[config.mk]
export PLATFORM = ihp-sg13g2
export DESIGN_NAME = fifo_access_ctrl
export DESIGN_NICKNAME = d
export VERILOG_FILES = /design/src/rtl/fifo_access_ctrl.sv
export SDC_FILE = /design/constraint.sdc
export NUM_CORES = 1
export LEC_CHECK = 0
export BUFFER_PORTS_ARGS = -buffer_cell sg13g2_buf_2
export CORE_ASPECT_RATIO = 0.8
export CORE_MARGIN = 25
export CORE_UTILIZATION = 45
export CTS_BUF_LIST = sg13g2_buf_8
export CTS_CLUSTER_DIAMETER = 40
export DETAILED_ROUTE_END_ITERATION = 8
export HOLD_SLACK_MARGIN = 0.02
export PLACE_DENSITY = 0.84
export SYNTH_ARGS = -nofsm -noshare
export SYNTH_HDL_FRONTEND = slang
export SYNTH_SLANG_ARGS = --single-unit
[constraint.sdc]
create_clock -name clk -period 1.4 [get_ports clk]
set_input_delay 0.07 -clock clk [delete_from_list [all_inputs] [get_ports clk]]
set_output_delay 0.07 -clock clk [all_outputs]
set_load 0.01 [all_outputs]
[src/rtl/fifo_access_ctrl.sv]
// rtl/fifo_access_ctrl.sv - shared FIFO access controller: round-robin producers, one consumer, flush sequencing
//
// Ports:
//   clk, rst           clock and synchronous active-low reset
//   push_valid/data    per-producer write requests; producer i data at [i*kWidth +: kWidth]
//   push_ready         one-hot (or zero) write grant, combinational
//   pop_req            consumer read request (level)
//   pop_valid/data     registered read result, one cycle after the read grant
//   flush, flush_done  drain request and one-cycle completion pulse
//   count              controller-tracked occupancy
//   fifo_*             FIFO write port, read port and status
module fifo_access_ctrl #(
    parameter int kWidth     = 32,
    parameter int kAddrWidth = 4,
    parameter int kReqNum    = 4
) (
    input  logic                      clk,
    input  logic                      rst,
    input  logic [kReqNum-1:0]        push_valid,
    input  logic [kReqNum*kWidth-1:0] push_data,
    output logic [kReqNum-1:0]        push_ready,
    input  logic                      pop_req,
    output logic                      pop_valid,
    output logic [kWidth-1:0]         pop_data,
    input  logic                      flush,
    output logic                      flush_done,
    output logic [kAddrWidth:0]       count,
    output logic                      fifo_write_en,
    output logic [kWidth-1:0]         fifo_write_data,
    output logic                      fifo_read_en,
    input  logic [kWidth-1:0]         fifo_read_data,
    input  logic                      fifo_full,
    input  logic                      fifo_empty
);

    localparam int kPtrW = (kReqNum > 1) ? $clog2(kReqNum) : 1;
    localparam int kCntW = kAddrWidth + 1;

    localparam logic [0:0] ST_RUN   = 1'b0;
    localparam logic [0:0] ST_FLUSH = 1'b1;

    logic [0:0]       state;
    logic [kPtrW-1:0] rr_ptr;
    logic             prio_read;

    logic             in_run;
    logic             write_elig;
    logic             read_elig;
    logic             write_win;
    logic             read_win;
    logic             drain_read;
    logic             grant_found;
    logic [kPtrW-1:0] grant_idx;
    logic [kPtrW-1:0] cand;
    logic [kPtrW-1:0] rr_next;

    // Grants only happen in RUN on a cycle without a flush request; every
    // combinational output is also forced low while reset is asserted.
    assign in_run     = rst && (state == ST_RUN) && !flush;
    assign write_elig = in_run && (|push_valid) && !fifo_full;
    assign read_elig  = in_run && pop_req && !fifo_empty;
    assign write_win  = write_elig && (!read_elig || !prio_read);
    assign read_win   = read_elig && (!write_elig || prio_read);
    assign drain_read = rst && (state == ST_FLUSH) && !fifo_empty;

    // First requesting producer at or after rr_ptr, wrapping modulo kReqNum.
    always_comb begin
        grant_found = 1'b0;
        grant_idx   = rr_ptr;
        cand        = rr_ptr;
        for (int k = 0; k < kReqNum; k++) begin
            cand = kPtrW'((int'(rr_ptr) + k) % kReqNum);
            if (!grant_found && push_valid[cand]) begin
                grant_found = 1'b1;
                grant_idx   = cand;
            end
        end
    end

    assign rr_next = (int'(grant_idx) == kReqNum - 1) ? '0 : grant_idx + kPtrW'(1);

    assign push_ready      = write_win ? (kReqNum'(1) << grant_idx) : '0;
    assign fifo_write_en   = write_win;
    assign fifo_write_data = write_win ? push_data[int'(grant_idx)*kWidth +: kWidth] : '0;
    // write_win and read_win are exclusive by construction, and drain_read
    // only exists outside RUN, so the FIFO never sees both enables.
    assign fifo_read_en    = read_win || drain_read;

    always_ff @(posedge clk) begin
        if (!rst) begin
            state      <= ST_RUN;
            rr_ptr     <= '0;
            prio_read  <= 1'b0;
            count      <= '0;
            pop_valid  <= 1'b0;
            pop_data   <= '0;
            flush_done <= 1'b0;
        end else begin
            if (write_win) begin
                rr_ptr <= rr_next;
                count  <= count + kCntW'(1);
            end else if (fifo_read_en) begin
                count  <= count - kCntW'(1);
            end

            // Priority flips only when both sides actually competed.
            if (write_elig && read_elig) begin
                prio_read <= !prio_read;
            end

            // Drain reads are discarded: they never reach pop_valid/pop_data.
            pop_valid <= read_win;
            if (read_win) begin
                pop_data <= fifo_read_data;
            end

            flush_done <= (state == ST_FLUSH) && fifo_empty;

            case (state)
                ST_RUN:   if (flush) state <= ST_FLUSH;
                ST_FLUSH: if (fifo_empty) state <= ST_RUN;
                default:  state <= ST_RUN;
            endcase
        end
    end

endmodule
==> results.toml, run 1 <==
[status]
status = "complete, but fails checks"
violations = "setup timing"

[setup_path]
path_max_fanout = 6
required_ns = 1.33
crit_start = "rr_ptr[0]"
crit_path_end_kind = "primary output"
startpoint_type = "flip-flop"
crit_type = "flip-flop to primary output"
arrival_ns = 1.46
worstRegToRegCells = 7
reg2reg_from = "state"

[worst_hold_path]
min_from = "fifo_read_data[2]"
holdPathStages = 3
min_path_type = "input pin to flip-flop"

[drt]
drtIter0Drc = 496
ant_nets = 0
routed_wl_um = 23870
route.detailed.drc = 0
drt_first_pass_iters = 5
viasPerCell = 6.043
wl_per_cell_um = 31.00
vias = 4653

[synthesis]
synthFlopType = "dfrbpq_1"
ys_top_cells_by_count = "101 x a21oi_1, 99 x nand2_1, 43 x dfrbpq_1, 37 x o21ai_1, 32 x a221oi_1"
synth_area_per_cell_um2 = 13.38
syn_inst = 423
netlist_area_um2 = 5661
synth_seq_cells = 43
synth.distinct_cells = 32
yosysMostFrequentCell = "a21oi_1"
seq_area_frac_synth_pct = 37.21
ys_warn_count = 1
netlist.area_leader.share_pct = 37.21
yosys-top-cells-area = "dfrbpq_1 37%, a21oi_1 16%, nand2_1 13%"
synth_top_area_cell = "dfrbpq_1"

[timing]
worstMarginPinSlew_ns = 0.2919
fmax_mhz = 652.5
fin_setup_tns_ns = -1.699
grt_setup_unrepaired = "yes"
drv_fanout = 0
finalMaxSlewViolations = 0
period_share_pct = 109.5
setup_viol = 32
hold_violations = 0
hold_slack_ns = 0.06871
clock_skew_ns = 0.003057
setup_slack_ns = -0.1327
fin_crit_ns = 1.533
slew-limit-headroom_pct = 88.36

[die]
core_um2 = 12270
dieArea_um2 = 26370
io_pins = 247
num_rows = 26
tap_cells = 0
start_util_pct = 46.15
die_x_um = 175.4
die-height_um = 150.3

[final_layout]
antenna_cells = 0
syn_to_final_growth_pct = 70.58
layout.nets = 937
utilization_pct = 78.73
drive_gt1_share_pct = 45.84

[power_and_ir_drop]
p_sw_share_pct = 22.97
power_mw = 3.534
vdd_drop_max_mv = 8.001
p_int_mw = 2.722
clkPwrFrac_pct = 22.7
pwr-share-comb_pct = 28.3
power_frac_seq_pct = 48.9
leakagePower_nw = 256.0
p_per_area_nw_per_um2 = 366.0
switchingPower_mw = 0.8119

[clock_network]
cts_buffer_depth = 2
cts_tree = "built"
clk_root_buffer_cell = "buf_8"
cts.sinks = 43
cts_made_buffers = 9
clkLatencyLatePin_ns = 0.17
cts.clk_slew.worst_paths_ns = 0.03
htreeDepth = 3

[grt]
grt_busiest_layer = "Metal2"
groute.layer.metal2.usage_pct = 30.81
gr-usage-all-layers_pct = 10.59
grt_pass1_vias = 4251
grt_pass1_wl_um = 31190
grt_util_metal3_pct = 13.39
antenna_found_initial = 0
grt_use_metal4_pct = 0.5587
grt-ovfl-total = 0
grt_max_degree = 9

[place]
place_congestion = 0.5700
portBuffers = 246
hpwlAfterDp_um = 18830
place_ws_ns = 0.08465

[run]
drv_cap = 0
==> critical path, cell delays in order, from the launching register on <==
cell and delay, ns:
dfrbpq_2 0.21, nand2b_1 0.10, a21oi_2 0.09, nor3_2 0.18, buf_8 0.15, buf_4 0.11
a21oi_1 0.09, a221oi_1 0.22, buf_2 0.15
==> routing by layer <==
metal	vias to the layer above	wire length, um
Metal5	-	4
Metal4	6	1722
Metal3	265	8071
Metal2	2186	14070
Metal1	2196	-
==> path summary, 6_finish.rpt <==
path,to,slack [ns]
worst min-delay path,pop_data[2],0.07
worst max-delay path,fifo_write_data[25],-0.13
worst min register to register,pop_data[1],0.31
worst max register to register,count[2],0.16
==> cells by family (layout without fill, tap and decap cells) <==
logic type                count (synthesis)  in the layout  synth area share [%]
DFF                                      43             43                 37.21
AOI/OAI and AO/OA                       172            172                 30.74
and+or+nand+nor                         151            151                 22.15
xor gates and xnor gates                  3              3                0.7692
muxes                                     5              5                 1.603
other                                     1             43                0.1282
buffers and inverters                    48            353                 7.404
==> what timing repair did <==
action                                  CTS  global route
hold buffers                              0             0
gates cloned                              0             0
endpoints found under the setup margin   36            36
setup buffers                            11             5
pin swaps                                16            55
resized for setup                        44            83
==> area by class of cell <==
type,instances,area [um2]
fillers,515,2609
inverters,7,39.92
tie cells,43,312.1
flip-flops and latches,43,2110
repair buffers,332,3614
clock inverters,5,27.22
clock buffers,9,212.3
multi-input cells,331,3340
==> metrics by stage <==
| stage | area [um2] | std cells |
|---|---|---|
| after detailed placement | 8455 | 741 |
| final | 9656 | 770 |
| after floorplan | 5966 | 465 |
| after global placement | 8455 | 741 |
| after CTS | 8969 | 766 |
| after global routing | 9656 | 770 |
==> power groups by stage <==
stage / Clock [mW] / Sequential, mW / Combinational (mW)
floorplan: 0 / 1.74 / 0.340
global placement: 0 / 1.74 / 0.657
detailed placement: 0 / 1.74 / 0.681
CTS: 0.816 / 1.73 / 0.760
global route: 0.868 / 1.73 / 1.07
finish: 0.804 / 1.73 / 1.00
==> layout by cell type (no fill, tap or decap), types with 25 or more instances in the layout <==
cell type and instances:
a221oi_1 32, dfrbpq_1 41, buf_8 31, a21oi_2 25
a21oi_1 76, buf_1 42, buf_2 253, tiehi 43
nand2_1 83, o21ai_1 37
==> state kept, by name (all words and copies together) (netlist names) <==
| signal | flops |
|---|---|
| count | 5 |
| flush_done | 1 |
| pop_data | 32 |
| pop_valid | 1 |
| prio_read | 1 |
| rr_ptr | 2 |
| state | 1 |
(Power assumes the default switching activity.)
==> run 2: changes to the inputs <==
Settings changed: CORE_UTILIZATION 45 to 48, PLACE_DENSITY 0.84 to 0.89.
Clock period 1.4 ns to 1.9 ns, I/O delays scaled along.
==> run 2 against run 1 <==
Compared with the run above:
- flip-flop and latch count stayed put
- critical path type unchanged
- routed wire length fell by 9.3%
- die area shrank 4.3%
- utilization down 4.2 points
- largest power group unchanged
- clock-buffer cell count stayed put
- the run now ends clean
- clock skew about the same
==> results.toml, run 2 (synthesized netlist as in run 1, its figures left out) <==
[clock_network]
clkLatencyLatePin_ns = 0.17
cts_buffer_depth = 2
cts.clk_slew.worst_paths_ns = 0.03
cts_tree = "built"
cts_hold_buf = 0
clk_root_buffer_cell = "buf_8"
cts_made_buffers = 9
cts.repair.resized = 0
cts.sinks = 43
cts_setup_buffers = 0
htreeDepth = 3

[worst_hold_path]
min_path_type = "input pin to flip-flop"
min_to = "pop_data[17]"
min_from = "fifo_read_data[17]"
holdPathStages = 3

[drt]
wl_per_cell_um = 29.07
routed_wl_um = 21660
route.layer.metal2.wl_um = 12290
drtIter0Drc = 376
vias = 4355
routed-wl-metal3_um = 7908
viasPerCell = 5.846
route.detailed.drc = 0
wl_metal4_um = 1459
drt_first_pass_iters = 5
ant_nets = 0

[setup_path]
crit_path_end_kind = "primary output"
startpoint_type = "flip-flop"
arrival_ns = 1.65
crit_type = "flip-flop to primary output"
path_max_fanout = 7
rr_endpoint = "pop_data[26]"
required_ns = 1.80
reg2reg_from = "state"
regToRegSetupSlack_ns = 0.44
worstRegToRegCells = 7

[timing]
worstMarginPinSlew_ns = 0.3291
setup_slack_ns = 0.1597
clock_skew_ns = 0.003435
period_share_pct = 91.60
grt_setup_unrepaired = "no"
slew-limit-headroom_pct = 86.88
setup_viol = 0
drv_fanout = 0
hold_slack_ns = 0.09468
hold_violations = 0
fin_crit_ns = 1.740
finalMaxSlewViolations = 0
fmax_mhz = 574.6
fin_setup_tns_ns = 0

[final_layout]
syn_to_final_growth_pct = 50.48
antenna_cells = 0
drive_gt1_share_pct = 35.44
final_common_cell = "buf_2"
largest_register_ffs = 32
final_cells = 745
layout_common_cells = "247 x buf_2, 101 x a21oi_1, 99 x nand2_1, 59 x buf_1"
top_register = "pop_data"
layout.nets = 912
largestRegisters = "pop_data x32, count x5, rr_ptr x2"

[place]
portBuffers = 246
dp.cells = 731
hpwlAfterDp_um = 19100
place_congestion = 0.6022
place_ws_ns = 0.3722

[power_and_ir_drop]
vdd_drop_max_mv = 9.625
power_mw = 2.356
p_per_area_nw_per_um2 = 276.6
leakagePower_nw = 232.3

[grt]
grt_use_metal4_pct = 0.5708
antenna_found_initial = 0
grt_busiest_layer = "Metal2"
grt-ovfl-total = 0
groute.layer.metal2.usage_pct = 31.59
gr-usage-all-layers_pct = 11.22
grt_max_degree = 9
grt_pass1_vias = 4236
grt_util_metal3_pct = 14.65
grt_pass1_wl_um = 31000

[die]
io_pins = 247
tap_cells = 0
core_um2 = 11430
num_rows = 25
die-height_um = 147.1
start_util_pct = 49.52
die_x_um = 171.4
dieArea_um2 = 25220

[run]
drv_cap = 0

[status]
status = "finished, final reports clean"
## run 2: cell types whose count changed in the layout (fill, tap and decap cells not counted), moves of 16 or more
cell / change
nand2_2: -16
a21oi_2: -25
nand2_1: +16
a21oi_1: +25
buf_8: -21
buf_1: +17
## run 2: through the flow
| step | util (%) | cell area [um2] |
|---|---|---|
| 2_1_floorplan | - | 5966 |
| 3_3_place_gp | 72.43 | 8279 |
| 3_5_place_dp | 72.43 | 8279 |
| 4_1_cts | 74.52 | 8519 |
| 5_1_grt | 74.52 | 8519 |
| 6_report | 74.52 | 8519 |
## run 2: cell type report
cell class,count,area (um2)
fill,579,2912
clock buffer,9,212.3
inverter,7,39.92
sequential,43,2107
tie,43,312.1
multi-input combinational,331,3128
clock inverter,5,27.22
timing repair buffer,307,2693
## run 2: critical path, cell delays in order (launching register included)
cell	delay, ns
dfrbpq_1	0.22
or3_1	0.17
and4_1	0.10
nor2b_1	0.21
buf_1	0.22
buf_1	0.19
a21oi_1	0.08
a221oi_1	0.18
buf_2	0.12
## run 2: layer usage
layer	vias up	part of all wire (%)
Metal5	-	0
Metal4	0	6.7
Metal3	234	37
Metal2	1972	57
Metal1	2149	-
## run 2: report_power, final
group / internal [mW] / switching [mW]
Clock: 0.356 / 0.237
Combinational: 0.213 / 0.277
Sequential: 1.26 / 0.0151
Total: 1.83 / 0.529
## run 2: how the worst max path moves through the flow
stage               from             endpoint  slack (ns)  cells after the start
5_1_grt        rr_ptr[1]  fifo_write_data[15]        0.04                      8
3_5_place_dp   rr_ptr[1]  fifo_write_data[15]        0.37                      8
4_1_cts        rr_ptr[1]  fifo_write_data[15]        0.18                      8
3_3_place_gp         rst  fifo_write_data[23]        0.42                      8
2_1_floorplan  rr_ptr[1]  fifo_write_data[13]        0.78                      7
6_report       rr_ptr[1]  fifo_write_data[15]        0.16                      8
==> run 3: changes to the inputs <==
Settings changed: CORE_UTILIZATION 48 to 29, PLACE_DENSITY 0.89 to default.
==> run 3 against run 2 <==
Compared with the run above:
- clock skew shrank 0.00065 ns
- die area grew 43%
- clock power is essentially flat
- utilization shrank 29 points
- critical path type unchanged
- critical endpoint is now fifo_write_data[29]
- largest cell class unchanged
- largest power group unchanged
==> results.toml, run 3 (synthesized netlist as in run 1, its figures left out) <==
[timing]
fin_setup_tns_ns = 0
clock_skew_ns = 0.002784
period_share_pct = 89.96
hold_violations = 0
hold_slack_ns = 0.09226
fmax_mhz = 585.0
slew-limit-headroom_pct = 88.60
grt_setup_unrepaired = "no"
drv_fanout = 0
fin_crit_ns = 1.709
finalMaxSlewViolations = 0
worstMarginPinSlew_ns = 0.2858
setup_viol = 0
setup_slack_ns = 0.1907

[setup_path]
rr_endpoint = "pop_data[28]"
crit_path_end_kind = "primary output"
required_ns = 1.80
path_max_fanout = 8
arrival_ns = 1.61
reg2reg_from = "state"
worstRegToRegCells = 7
crit_type = "flip-flop to primary output"
regToRegSetupSlack_ns = 0.47
crit_start = "rr_ptr[0]"
crit_chain = "nand2b_1, a21oi_1, nor3_2, buf_1, buf_1, a21oi_1, a221oi_1, buf_2"
critPathSlowestCell = "nor3_2"
endpoint = "fifo_write_data[29]"
cp_slowest_stage_delay_ns = 0.24
startpoint_type = "flip-flop"

[power_and_ir_drop]
p_int_mw = 1.829
p_sw_share_pct = 21.93
leakagePower_nw = 678.1
pwr-share-comb_pct = 20.6
switchingPower_mw = 0.5141
vdd_drop_max_mv = 3.290
clkPwrFrac_pct = 25.2
power_frac_seq_pct = 54.3
power_mw = 2.344
p_per_area_nw_per_um2 = 274.0

[clock_network]
cts_made_buffers = 9
cts.sinks = 43
cts_buffer_depth = 2
clk_root_buffer_cell = "buf_8"
cts.clk_slew.worst_paths_ns = 0.03
htreeDepth = 3
cts_setup_buffers = 0
cts_tree = "built"
clkLatencyLatePin_ns = 0.17

[place]
place_ws_ns = 0.3469
portBuffers = 246
hpwlAfterDp_um = 19020
place_congestion = 0.5800

[final_layout]
largest_register_ffs = 32
layout_common_cells = "250 x buf_2, 101 x a21oi_1, 99 x nand2_1, 60 x buf_1"
fill_cells = 1218
syn_to_final_growth_pct = 51.15
final_common_cell = "buf_2"
layout.nets = 916
largestRegisters = "pop_data x32, count x5, rr_ptr x2"
utilization_pct = 45.49
drive_gt1_share_pct = 35.78
seqCellArea_um2 = 2107
antenna_cells = 0
multi_input_area_um2 = 3132
top_register = "pop_data"

[die]
core_um2 = 18810
dieArea_um2 = 36080
io_pins = 247
die-height_um = 175.0
start_util_pct = 30.09
die_x_um = 206.2
num_rows = 32
tap_cells = 0

[worst_hold_path]
min_path_type = "input pin to flip-flop"

[drt]
viasPerCell = 5.577
wl_metal4_um = 495
drt_first_pass_iters = 5
route.detailed.drc = 0
ant_nets = 0
vias = 4177
route.layer.metal2.wl_um = 13370
routed-wl-metal3_um = 7678
drtIter0Drc = 220
wl_per_cell_um = 28.77
routed_wl_um = 21550

[grt]
grt_pass1_wl_um = 31300
grt_max_degree = 9
gr-usage-all-layers_pct = 7.697
grt-ovfl-total = 0
antenna_found_initial = 0
grt_pass1_vias = 4169

[run]
drv_cap = 0

[status]
status = "finished, final reports clean"
run 3: critical path: cells and delay by family, from the launching register on:
kind            cells  cell delay, ns
simple gates        2            0.34
buf+inv             3            0.50
compound gates      3            0.40
flops               1            0.22
run 3: cell type report:
type	instances	area share (%)
multi-input cells	331	36.60
repair buffers	311	31.87
flip-flops and latches	43	24.62
tie cells	43	3.647
clock buffers	9	2.481
inverters	7	0.4665
clock inverters	5	0.3181
run 3: worst min-delay path by stage:
stage / start / endpoint / slack [ns] / depth (start not counted)
2_1_floorplan: rst / flush_done / 0.18 / 1
3_3_place_gp: fifo_read_data[28] / pop_data[28] / 0.27 / 3
3_5_place_dp: fifo_read_data[21] / pop_data[21] / 0.27 / 3
4_1_cts: fifo_read_data[25] / pop_data[25] / 0.08 / 3
5_1_grt: fifo_read_data[20] / pop_data[20] / 0.08 / 3
6_report: fifo_read_data[0] / pop_data[0] / 0.09 / 3
run 3: through the flow:
step | area, um2 | cells
5_1_grt | 8557 | 749
2_1_floorplan | 5966 | 465
6_report | 8557 | 749
3_5_place_dp | 8314 | 735
4_1_cts | 8553 | 749
3_3_place_gp | 8314 | 735
run 3: repair_timing:
item                       CTS  global route
resized for setup            0             1
setup endpoints to repair    0             1
hold buffers                 0             0
run 3: layer usage:
| layer | global-route usage (%) | vias up | share of wire (%) |
|---|---|---|---|
| Metal1 | - | 2150 | - |
| Metal2 | 21.86 | 1939 | 62 |
| Metal3 | 10.18 | 88 | 36 |
| Metal4 | 0 | 0 | 2.3 |
| Metal5 | 0 | - | 0 |
run 3: power by group through the flow:
stage          clock (mW)  sequential (mW)  combinational [mW]
2_1_floorplan           0             1.28               0.250
3_3_place_gp            0             1.28               0.463
3_5_place_dp            0             1.28               0.477
4_1_cts             0.608             1.27               0.478
5_1_grt             0.654             1.27               0.535
6_report            0.590             1.27               0.482
